[config.mk]
export PLATFORM = asap7
export DESIGN_NAME = lut_sweep_engine_flat
export DESIGN_NICKNAME = d
export VERILOG_FILES = /design/src/rtl/lut_sweep_engine_pkg.sv /design/src/rtl/lut_sweep_engine_if.sv /design/src/rtl/lut_sweep_engine_bin2gray.sv /design/src/rtl/lut_sweep_engine.sv /design/src/flat_wrapper.sv
export SDC_FILE = /design/constraint.sdc
export NUM_CORES = 1
export LEC_CHECK = 0
export ABC_AREA = 0
export BUFFER_PORTS_ARGS = -buffer_cell BUFx2_ASAP7_75t_R
export CAP_MARGIN = 25
export CORE_MARGIN = 1
export CORE_UTILIZATION = 50
export CORNER = WC
export DETAILED_ROUTE_END_ITERATION = 10
export PLACE_DENSITY = 0.76
export SKIP_LAST_GASP = 1
export SYNTH_ARGS = -nofsm -noshare
export SYNTH_HDL_FRONTEND = slang
export SYNTH_SLANG_ARGS = --single-unit
[constraint.sdc]
# times in ps, capacitances in fF
create_clock -name clk -period 506 [get_ports clk]
set_clock_uncertainty 15 [all_clocks]
set_input_delay 151.8 -clock clk [delete_from_list [all_inputs] [get_ports clk]]
set_output_delay 151.8 -clock clk [all_outputs]
set_load 0.5 [all_outputs]
[src/rtl/lut_sweep_engine_pkg.sv]
// Shared types and helpers for the truth-table sweep engine.
// Holds the FSM state encoding and the binary-to-Gray conversion used on the sweep counter.
package lut_sweep_pkg;

  typedef enum logic [1:0] {
    IDLE = 2'd0,
    RUN  = 2'd1,
    DONE = 2'd2
  } state_e;

  // Widest counter the engine ever needs (N_IN max 8, plus one wrap bit).
  localparam int GRAY_MAX_W = 9;

  function automatic logic [GRAY_MAX_W-1:0] gray_of(input logic [GRAY_MAX_W-1:0] bin);
    return bin ^ (bin >> 1);
  endfunction

endpackage

[src/rtl/lut_sweep_engine_if.sv]
// Beat stream from the sweep engine: one (index, value) pair per accepted handshake.
interface lut_sweep_engine_if #(
  parameter int N_IN = 3
);
  logic            out_valid;
  logic            out_ready;
  logic [N_IN-1:0] out_idx;
  logic            out_bit;

  modport master (output out_valid, output out_idx, output out_bit, input out_ready);
  modport slave  (input out_valid, input out_idx, input out_bit, output out_ready);
endinterface

[src/rtl/lut_sweep_engine_bin2gray.sv]
// Combinational binary-to-Gray converter of arbitrary width (up to GRAY_MAX_W).
module bin2gray
  import lut_sweep_pkg::*;
#(
  parameter int WIDTH = 4
) (
  input  logic [WIDTH-1:0] bin_i,
  output logic [WIDTH-1:0] gray_o
);

  assign gray_o = WIDTH'(gray_of(GRAY_MAX_W'(bin_i)));

endmodule

[src/rtl/lut_sweep_engine.sv]
// Latches a 2^N_IN-bit truth table and streams every minterm as an (index, value) beat,
// in binary or Gray order, counting the 1-minterms and pulsing done at the end.
module lut_sweep_engine
  import lut_sweep_pkg::*;
#(
  parameter int N_IN  = 3,
  parameter int TBL_W = 2**N_IN
) (
  input  logic                clk,
  input  logic                rst_n,
  input  logic                start,
  input  logic                gray_mode,
  input  logic [TBL_W-1:0]    table_in,
  output logic                busy,
  output logic                done,
  output logic [N_IN:0]       ones_count,
  lut_sweep_engine_if.master  out_if
);

  localparam int             CW       = N_IN + 1;
  localparam logic [CW-1:0]  LAST_IDX = CW'(TBL_W - 1);

  state_e            state_q, state_d;
  logic [CW-1:0]     cnt_q, cnt_d;
  logic [TBL_W-1:0]  table_q, table_d;
  logic              mode_q, mode_d;
  logic [CW-1:0]     ones_q, ones_d;

  logic [N_IN-1:0]   gray_w;
  logic [N_IN-1:0]   idx_sel;
  logic              bit_sel;
  logic              in_run;

  // The wrap bit is always clear while beats are issued, so the low bits fully define the Gray index.
  bin2gray #(.WIDTH(N_IN)) u_bin2gray (
    .bin_i  (cnt_q[N_IN-1:0]),
    .gray_o (gray_w)
  );

  assign in_run  = (state_q == RUN);
  assign idx_sel = mode_q ? gray_w : cnt_q[N_IN-1:0];
  assign bit_sel = table_q[idx_sel];

  always_comb begin
    // NOTE: every next-state signal takes its hold value first, so no path can infer a latch.
    state_d = state_q;
    cnt_d   = cnt_q;
    table_d = table_q;
    mode_d  = mode_q;
    ones_d  = ones_q;
    case (state_q)
      IDLE: begin
        if (start) begin
          table_d = table_in;
          mode_d  = gray_mode;
          cnt_d   = '0;
          ones_d  = '0;
          state_d = RUN;
        end
      end
      RUN: begin
        if (out_if.out_ready) begin
          ones_d = ones_q + CW'(bit_sel);
          cnt_d  = cnt_q + CW'(1);
          if (cnt_q == LAST_IDX) state_d = DONE;
        end
      end
      DONE:    state_d = IDLE;
      default: state_d = IDLE;
    endcase
  end

  // NOTE: the latched table is a plain register bank, not a RAM, so it is cleared on reset like the rest.
  always_ff @(posedge clk or negedge rst_n) begin
    if (!rst_n) begin
      state_q <= IDLE;
      cnt_q   <= '0;
      table_q <= '0;
      mode_q  <= 1'b0;
      ones_q  <= '0;
    end else begin
      // NOTE: non-blocking updates keep all registers sampling pre-edge values.
      state_q <= state_d;
      cnt_q   <= cnt_d;
      table_q <= table_d;
      mode_q  <= mode_d;
      ones_q  <= ones_d;
    end
  end

  // Index and value are forced to zero outside RUN so idle outputs stay quiet.
  assign out_if.out_valid = in_run;
  assign out_if.out_idx   = in_run ? idx_sel : '0;
  assign out_if.out_bit   = in_run & bit_sel;
  assign busy             = (state_q != IDLE);
  assign done             = (state_q == DONE);
  assign ones_count       = ones_q;

endmodule

[src/flat_wrapper.sv]
// flat-port wrapper written by rule: the top's interface ports become plain ports
module lut_sweep_engine_flat import lut_sweep_pkg::*;
#(
  parameter int N_IN  = 3,
  parameter int TBL_W = 2**N_IN
)
  (clk, rst_n, start, gray_mode, table_in, busy, done, ones_count, out_if_out_valid, out_if_out_idx, out_if_out_bit, out_if_out_ready);
  lut_sweep_engine_if #(.N_IN(N_IN)) out_if_i ();
  input  logic clk;
  input  logic rst_n;
  input  logic start;
  input  logic gray_mode;
  input  logic [TBL_W-1:0] table_in;
  output logic busy;
  output logic done;
  output logic [N_IN:0] ones_count;
  output wire logic [$bits(out_if_i.out_valid)-1:0] out_if_out_valid;
  output wire logic [$bits(out_if_i.out_idx)-1:0] out_if_out_idx;
  output wire logic [$bits(out_if_i.out_bit)-1:0] out_if_out_bit;
  input wire logic [$bits(out_if_i.out_ready)-1:0] out_if_out_ready;
  assign out_if_out_valid = out_if_i.out_valid;
  assign out_if_out_idx = out_if_i.out_idx;
  assign out_if_out_bit = out_if_i.out_bit;
  assign out_if_i.out_ready = out_if_out_ready;
  lut_sweep_engine #(.N_IN(N_IN), .TBL_W(TBL_W)) u_core (.clk(clk), .rst_n(rst_n), .start(start), .gray_mode(gray_mode), .table_in(table_in), .busy(busy), .done(done), .ones_count(ones_count), .out_if(out_if_i));
endmodule
==> results_dict.tcl, run 1 <==
set metrics [dict create \
    fin_crit_ps 605 \
    postLayoutSetupSlackWorst_ps -99.1 \
    root_buffer "BUFx2" \
    mostFrequentLayoutCells "BUFx2 (40), DFFASRHQNx1 (19), TIEHIx1 (19)" \
    setup_viol 3 \
    ir_worst_vdd_mv 8.07 \
    pwr_density_cell_nw_per_um2 10800 \
    maxCapViolCount 0 \
    yosysTopAreaCell "DFFASRHQNx1" \
    synth_area_sq_um 17.8 \
    tightest_slew_ps 155 \
    wirelength_um 336 \
    worstPathMaxFanout 5 \
    die_area_sq_um 63.4 \
    grt_pass1_vias 1345 \
    ys.flop_type "DFFASRHQNx1" \
    dpl_cell_area_sq_um 22.0 \
    drt-initial-drc-count 8 \
    dp.final_hpwl_um 268 \
    cts_htree_levels 1 \
    ant_nets 0 \
    cts_tree "done" \
    ys_async_sr_fraction_pct 100 \
    numCtsBuffers 3 \
    vias_per_cell 5.78 \
    diodes 0 \
    route.detailed.drc 0 \
    outcome "finished with violations" \
    crit_type "reg -> out" \
    period_share_pct 120 \
    maxSlewHeadroom_pct 51.5 \
    grt_max_degree 20 \
    p_leak_uw 0.226 \
    vias 1329 \
    overflow 0 \
    final_area_sq_um 23.2 \
    violations "setup timing" \
    numPortBuffers 23 \
    wl_per_cell_um 1.46 \
    fmax_mhz 1650 \
    synth-seq-area-share_pct 40.5 \
    cp.required_ps 339 \
    ys_warn_count 1 \
    synth_seq_cells 19 \
    dr.pass1.iters 2 \
    track_usage_pct 7.28 \
    holdWs_ps 68.0 \
    die_w_um 7.96 \
    ys_top_cells_by_area "DFFASRHQNx1 (40%), AO21x1 (8.4%), NOR2x1 (5.4%)" \
    cts_sinks 19 \
    io_pins 24 \
    areaGrowthSynthToFinish_pct 30.3 \
    layout_commonest_cell "BUFx2" \
    maxSlewViolCount 0 \
    initial_utilization_pct 53.3 \
    die_height_um 7.96 \
    cp-start-kind "flop" \
    power.total_uw 249 \
    max-clock-path-buffers 2 \
    ctsHoldBuffers 0 \
    clk_latency_ps 68 \
    synth_top_area_share_pct 40.5 \
    avgSynthCellArea_sq_um 0.141 \
    netlist_instances 126 \
    core_area_sq_um 33.4 \
    rows 21 \
    path_clk_slew_ps 50 \
    grt_pass1_wl_um 575 \
    hold_path_class "reg -> reg" \
    hold_viol 0 \
    synth.distinct_cells 32 \
    nets 202 \
    rsz0062_at_grt "yes" \
    arrival_ps 438 \
    place.gp.congestion 0.508 \
    cp-end-kind "output pin" \
    drive_gt1_share_pct 41.5 \
]
critical path, stage by stage (launching register included):
cell and delay, ps:
DFFASRHQNx1 126, BUFx3 50, INVx5 13, AOI211x1 21, OR4x1 59, OA31x2 45, AND2x2 32, BUFx3 25
kinds of logic (layout without fill, tap and decap cells):
group	count (synthesis)	count (layout)	share of synthesized area [%]
AO/OA/AOI/OAI	33	33	21.1
XOR/XNOR	5	5	4.59
buffers and inverters	19	63	7.95
flip-flops	19	19	40.5
other	1	19	0.246
AND/OR/NAND/NOR	49	49	25.7
cell usage after synthesis, drive strengths merged, types with 2 or more instances:
cell       number
DFFASRHQN      19
AO21           17
AND3           11
INV            11
NOR2           11
AND2            9
BUF             8
AOI21           5
NAND2           5
OA21            4
XNOR2           4
OR3             3
OR4             3
AND5            2
AOI211          2
OR2             2
per-stage QoR:
stage | instances | utilization, % | setup TNS, ps | setup slack (ps)
floorplan | 144 | - | -2.99 | -2.99
global route | 230 | 69.5 | -228 | -116
global placement | 219 | 65.9 | -19.8 | -19.8
CTS | 227 | 68.3 | -184 | -101
finish | 230 | 69.5 | -184 | -99.1
detailed placement | 219 | 65.9 | -26.8 | -26.8
cell type report:
class                      count  area (sq um)
tap                           42          1.22
clock buffer                   4         0.292
sequential                    19          7.20
fill                         191          10.2
inverter                      11         0.539
tie                           19         0.831
timing repair buffer          48          3.91
multi-input combinational     87          9.19
routing by layer:
| layer | wire [um] | GRT usage, % | share of wire [%] |
|---|---|---|---|
| M3 | 171 | 15.8 | 51 |
| M2 | 122 | 14.8 | 36 |
| M7 | 0 | 0 | 0 |
| M4 | 29 | 2.12 | 8.6 |
| M6 | 0 | 0 | 0 |
| M5 | 13 | 2.76 | 3.9 |
path summary, 6_finish.rpt:
check	from	endpoint	slack, ps	cells after the start
worst max register to register	u_core.cnt_q[0]	u_core.ones_count[1]	21	9
worst min-delay path	u_core.ones_count[2]	u_core.ones_count[2]	68	1
min in group asynchronous	rst_n	u_core.cnt_q[1]	75	1
worst max-delay path	u_core.cnt_q[0]	out_if_out_bit	-99	7
max in group asynchronous	rst_n	u_core.table_q[5]	366	1
worst min register to register	u_core.ones_count[2]	u_core.ones_count[2]	68	1
flip-flops by register name, indices dropped and copies added, names as in the netlist:
signal             count
u_core.ones_count      4
u_core.mode_q          1
u_core.state_q         2
u_core.cnt_q           4
u_core.table_q         8
power breakdown:
group	internal, uW	total (uW)	switching, uW	leakage [uW]
clock network	6.27	16.7	10.5	0.00377
registers	55.5	69.0	13.4	0.0440
logic	92.1	164	71.3	0.179
repair_timing:
item                                    CTS  global route
setup buffers                             5             4
endpoints found under the setup margin    4             4
pin swaps                                 3             1
resized for setup                         9             4
Power figures use the tool's default switching activity.
==> inputs of run 2 (changes only) <==
- CORE_UTILIZATION: 50 -> 46
- PLACE_DENSITY: 0.76 -> 0.69
- clock period: 506 -> 620 ps (I/O delays scaled with it)
==> results_dict.tcl, run 2 (synthesis gave the netlist of run 1 again) <==
set metrics [dict create \
    areaGrowthSynthToFinish_pct 26.7 \
    route.detailed.drc 0 \
    numPortBuffers 23 \
    nets 193 \
    cts_htree_levels 1 \
    postLayoutSetupSlackWorst_ps -21.0 \
    overflow 0 \
    io_pins 24 \
    fmax_mhz 1560 \
    cp.required_ps 419 \
    place.gp.congestion 0.481 \
    setup_viol 1 \
    path_clk_slew_ps 54 \
    outcome "finished with violations" \
    maxSlewViolCount 0 \
    die_w_um 8.22 \
    finish.utilization_pct 61.6 \
    power.switching_uw 76.5 \
    drive_gt1_share_pct 39.1 \
    fin_crit_ps 641 \
    largest_register_ffs 8 \
    grt_max_degree 20 \
    ant_nets 0 \
    maxCapViolCount 0 \
    dp.final_hpwl_um 251 \
    initial_utilization_pct 48.6 \
    place_inst 209 \
    grt_pass1_vias 1240 \
    numCtsBuffers 3 \
    hold_path_class "reg -> reg" \
    instances_no_fill 223 \
    wirelength_um 330 \
    num-fill-cells 205 \
    maxSlewHeadroom_pct 37.9 \
    period_share_pct 103 \
    worstPathMaxFanout 8 \
    final_area_sq_um 22.5 \
    crit_type "reg -> out" \
    die_height_um 8.22 \
    ir_worst_vdd_mv 2.52 \
    max-clock-path-buffers 2 \
    tightest_slew_ps 199 \
    pwr-share-clk_pct 9.1 \
    p_seq_share_pct 29.1 \
    vias 1298 \
    pwr_density_cell_nw_per_um2 8870 \
    track_usage_pct 6.33 \
    comb_power_share_pct 61.8 \
    clk_latency_ps 69 \
    layout_commonest_cell "BUFx2" \
    grt_pass1_wl_um 547 \
    die_area_sq_um 67.5 \
    regMostFlops "u_core.table_q" \
    rows 22 \
    intPower_uw 123 \
    holdWs_ps 67.4 \
    wl_per_cell_um 1.48 \
    switching_share_pct 38.3 \
    diodes 0 \
    mostFrequentLayoutCells "BUFx2 (35), DFFASRHQNx1 (19), TIEHIx1 (19)" \
    dpl_cell_area_sq_um 21.2 \
    pre_cts_ws_ps 36.3 \
    cts_sinks 19 \
    rsz0062_at_grt "yes" \
    cp-start-kind "flop" \
    violations "setup timing" \
    core_area_sq_um 36.6 \
    vias_per_cell 5.82 \
    dr.pass1.iters 2 \
    cp-end-kind "output pin" \
    drt-initial-drc-count 26 \
    root_buffer "BUFx2" \
    cts_tree "done" \
    hold_viol 0 \
    p_leak_uw 0.210 \
    arrival_ps 440 \
]
[run 2: final cells by class]
cell class / count / area [sq um] / area share (%)
timing repair buffer: 39 / 3.06 / 13.6
sequential: 19 / 7.20 / 32.0
inverter: 11 / 0.554 / 2.46
clock buffer: 4 / 0.423 / 1.88
tie: 19 / 0.831 / 3.69
tap: 44 / 1.28 / 5.69
multi-input combinational: 87 / 9.19 / 40.8
[run 2: final timing paths]
kind	from	to	slack, ps	depth (start not counted)
setup / recovery	u_core.cnt_q[1]	out_if_out_bit	-21	7
hold / removal	u_core.ones_count[2]	u_core.ones_count[2]	67	1
setup reg to reg	u_core.cnt_q[0]	u_core.ones_count[1]	136	9
hold reg to reg	u_core.ones_count[2]	u_core.ones_count[2]	67	1
max in group asynchronous	rst_n	u_core.ones_count[0]	442	1
min in group asynchronous	rst_n	u_core.table_q[0]	108	1
[run 2: repair_timing]
item                                    CTS  global route
hold buffers                              0             0
gates resized for setup                   2             1
endpoints found under the setup margin    1             1
pin swaps                                 3             2
setup buffers                             7             3
[run 2: worst max-delay path, stage by stage, from the launching register on]
cell	delay [ps]
DFFASRHQNx1	121
BUFx6f	46
OA211x2	57
AOI21x1	26
NOR2x1	22
OA31x2	41
AND2x2	31
BUFx3	25
[run 2: layer usage]
layer | track usage (%) | up-vias | routed length (um)
M7 | 0 | - | 0
M2 | 14.3 | 710 | 135
M6 | 0 | 0 | 0
M5 | 1.74 | 0 | 11
M1 | - | 511 | -
M3 | 12.9 | 64 | 160
M4 | 2.03 | 13 | 23
[run 2: power by group through the flow]
stage          Combinational [uW]  Sequential (uW)  Clock (uW)
4_1_cts                       119             58.3        18.5
5_1_grt                       129             59.2        19.1
6_report                      124             58.1        18.2
3_5_place_dp                  109             60.5           0
3_3_place_gp                  108             60.0           0
2_1_floorplan                95.9             55.0           0
[run 2: metrics by stage]
stage	setup TNS (ps)	total power [uW]
final	-21.0	200
after global routing	-35.9	208
after CTS	-26.8	196
after detailed placement	0	170
after global placement	0	168
after floorplan	0	151
==> inputs of run 3 (changes only) <==
- ABC_AREA: 0 -> 1
- SKIP_CTS_REPAIR_TIMING: not set -> 1
==> results_dict.tcl, run 3 <==
set metrics [dict create \
    p_leak_uw 0.184 \
    root_buffer "BUFx2" \
    cp-start-kind "flop" \
    io_pins 24 \
    place.gp.congestion 0.470 \
    outcome "finished with violations" \
    maxSlewHeadroom_pct 52.9 \
    grtUsagem4_pct 2.27 \
    power.switching_uw 79.4 \
    areaGrowthSynthToFinish_pct 27.6 \
    fin_crit_ps 636 \
    postLayoutSetupSlackWorst_ps -15.7 \
    power.total_uw 183 \
    synth_area_sq_um 16.1 \
    synth_top_area_share_pct 44.7 \
    layout_commonest_cell "BUFx2" \
    arrival_ps 435 \
    ir_worst_vdd_mv 5.69 \
    synth_seq_cells 19 \
    drt-initial-drc-count 28 \
    synth_common_cells "DFFASRHQNx1 (19), INVx1 (16), NOR2x1 (16)" \
    synth.distinct_cells 18 \
    p_seq_share_pct 33.0 \
    tightest_slew_ps 151 \
    die_height_um 7.92 \
    reg2reg_from "u_core.cnt_q[0]" \
    drive_gt1_share_pct 27.3 \
    tns_ps -15.7 \
    worstPathMaxFanout 4 \
    maxCapViolCount 0 \
    cts_tree "done" \
    die_w_um 7.92 \
    avgSynthCellArea_sq_um 0.139 \
    comb_power_share_pct 59.6 \
    busiest_layer "M2" \
    pwr_density_cell_nw_per_um2 8890 \
    startpoint "u_core.cnt_q[0]" \
    crit_path_end "out_if_out_bit" \
    hold_viol 0 \
    cts_htree_levels 1 \
    overflow 0 \
    grt_pass1_wl_um 493 \
    hold_path_class "reg -> reg" \
    synth-seq-area-share_pct 44.7 \
    ys_async_sr_fraction_pct 100 \
    grt_use_m3_pct 12.3 \
    ys.flop_type "DFFASRHQNx1" \
    nets 179 \
    grt_pass1_vias 1131 \
    largest_register_ffs 8 \
    ant_nets 0 \
    rsz0062_at_grt "yes" \
    period_share_pct 103 \
    clk_latency_ps 67 \
    core_area_sq_um 33.4 \
    cts_sinks 19 \
    numCtsBuffers 3 \
    track_usage_pct 6.33 \
    violations "setup timing" \
    regMostFlops "u_core.table_q" \
    wl_per_cell_um 1.39 \
    synth.most_common_cell "DFFASRHQNx1" \
    wirelength_um 287 \
    cp-end-kind "output pin" \
    pwr-share-clk_pct 7.4 \
    vias 1131 \
    ys_top_cells_by_area "DFFASRHQNx1 (45%), AOI21x1 (9.4%), NOR2x1 (8.7%)" \
    intPower_uw 103 \
    dr.pass1.iters 3 \
    grt_max_degree 23 \
    vias_per_cell 5.46 \
    netlist_instances 116 \
    grt_use_m2_pct 14.7 \
    maxSlewViolCount 0 \
    r2r_cells 11 \
    ys_warn_count 1 \
    crit_type "reg -> out" \
    r2r_end "u_core.ones_count[3]" \
    finish.utilization_pct 61.6 \
    mostFrequentLayoutCells "BUFx2 (30), DFFASRHQNx1 (19), TIEHIx1 (19)" \
    numPortBuffers 23 \
    setup_viol 1 \
    diodes 0 \
    switching_share_pct 43.4 \
    path_clk_slew_ps 50 \
    fmax_mhz 1570 \
    max-clock-path-buffers 2 \
    dp.final_hpwl_um 227 \
    cp.required_ps 419 \
    rows 21 \
    r2r_slack_ps 102 \
    initial_utilization_pct 48.3 \
    die_area_sq_um 62.7 \
    route.detailed.drc 0 \
    yosysTopAreaCell "DFFASRHQNx1" \
]
[run 3: power groups by stage]
stage               combinational (uW)  sequential, uW  clock (uW)
floorplan                         80.6            61.5           0
global placement                  98.1            63.4           0
detailed placement                99.4            63.5           0
CTS                               99.7            62.6        13.7
global route                       116            61.2        15.0
finish                             109            60.3        13.6
[run 3: through the flow]
step	hold slack, ps	cells	area (sq um)	worst slack (ps)
2_1_floorplan	92.7	134	16.9	91.6
3_3_place_gp	96.8	198	19.7	55.1
3_5_place_dp	99.9	198	19.7	48.9
4_1_cts	98.7	202	20.0	-34.9
5_1_grt	104	207	20.6	-32.5
6_report	98.4	207	20.6	-15.7
[run 3: worst min path at each step]
| stage | from | to | slack [ps] | depth (start not counted) |
|---|---|---|---|---|
| finish | u_core.cnt_q[3] | u_core.cnt_q[3] | 98 | 2 |
| CTS | u_core.cnt_q[3] | u_core.cnt_q[3] | 99 | 2 |
| global placement | u_core.ones_count[2] | u_core.ones_count[2] | 97 | 3 |
| floorplan | u_core.ones_count[3] | u_core.ones_count[3] | 93 | 3 |
| global route | u_core.cnt_q[3] | u_core.cnt_q[3] | 104 | 2 |
| detailed placement | u_core.cnt_q[3] | u_core.cnt_q[3] | 100 | 2 |
[run 3: kinds of logic after synthesis]
| group | Yosys count | share of synthesized area (%) |
|---|---|---|
| buffers and inverters | 19 | 5.61 |
| AND/OR/NAND/NOR | 38 | 23.3 |
| AO/OA/AOI/OAI | 37 | 24.1 |
| other | 1 | 0.271 |
| XOR/XNOR | 2 | 2.08 |
| flip-flops | 19 | 44.7 |
[run 3: metal layers]
metal,up-vias,routed length [um]
M1,452,-
M2,615,111
M3,50,140
M4,14,25
M5,0,9
M6,0,0
M7,-,0
[run 3: area by class of cell]
type / instances / area, sq um
Multi-Input combinational cell: 77 / 7.98
Timing Repair Buffer: 29 / 2.27
Tie cell: 19 / 0.831
Sequential cell: 19 / 7.20
Fill cell: 203 / 12.8
Inverter: 17 / 0.773
Clock buffer: 4 / 0.292
Tap cell: 42 / 1.22
[run 3: worst max-delay path, cell delays in order (launching register included)]
cell and delay [ps]:
DFFASRHQNx1 114, BUFx6f 42, XOR2x1 44, NAND2x2 32, AOI21x1 22, OAI21x1 27, AOI21x1 21, OA21x2 39
BUFx3 26
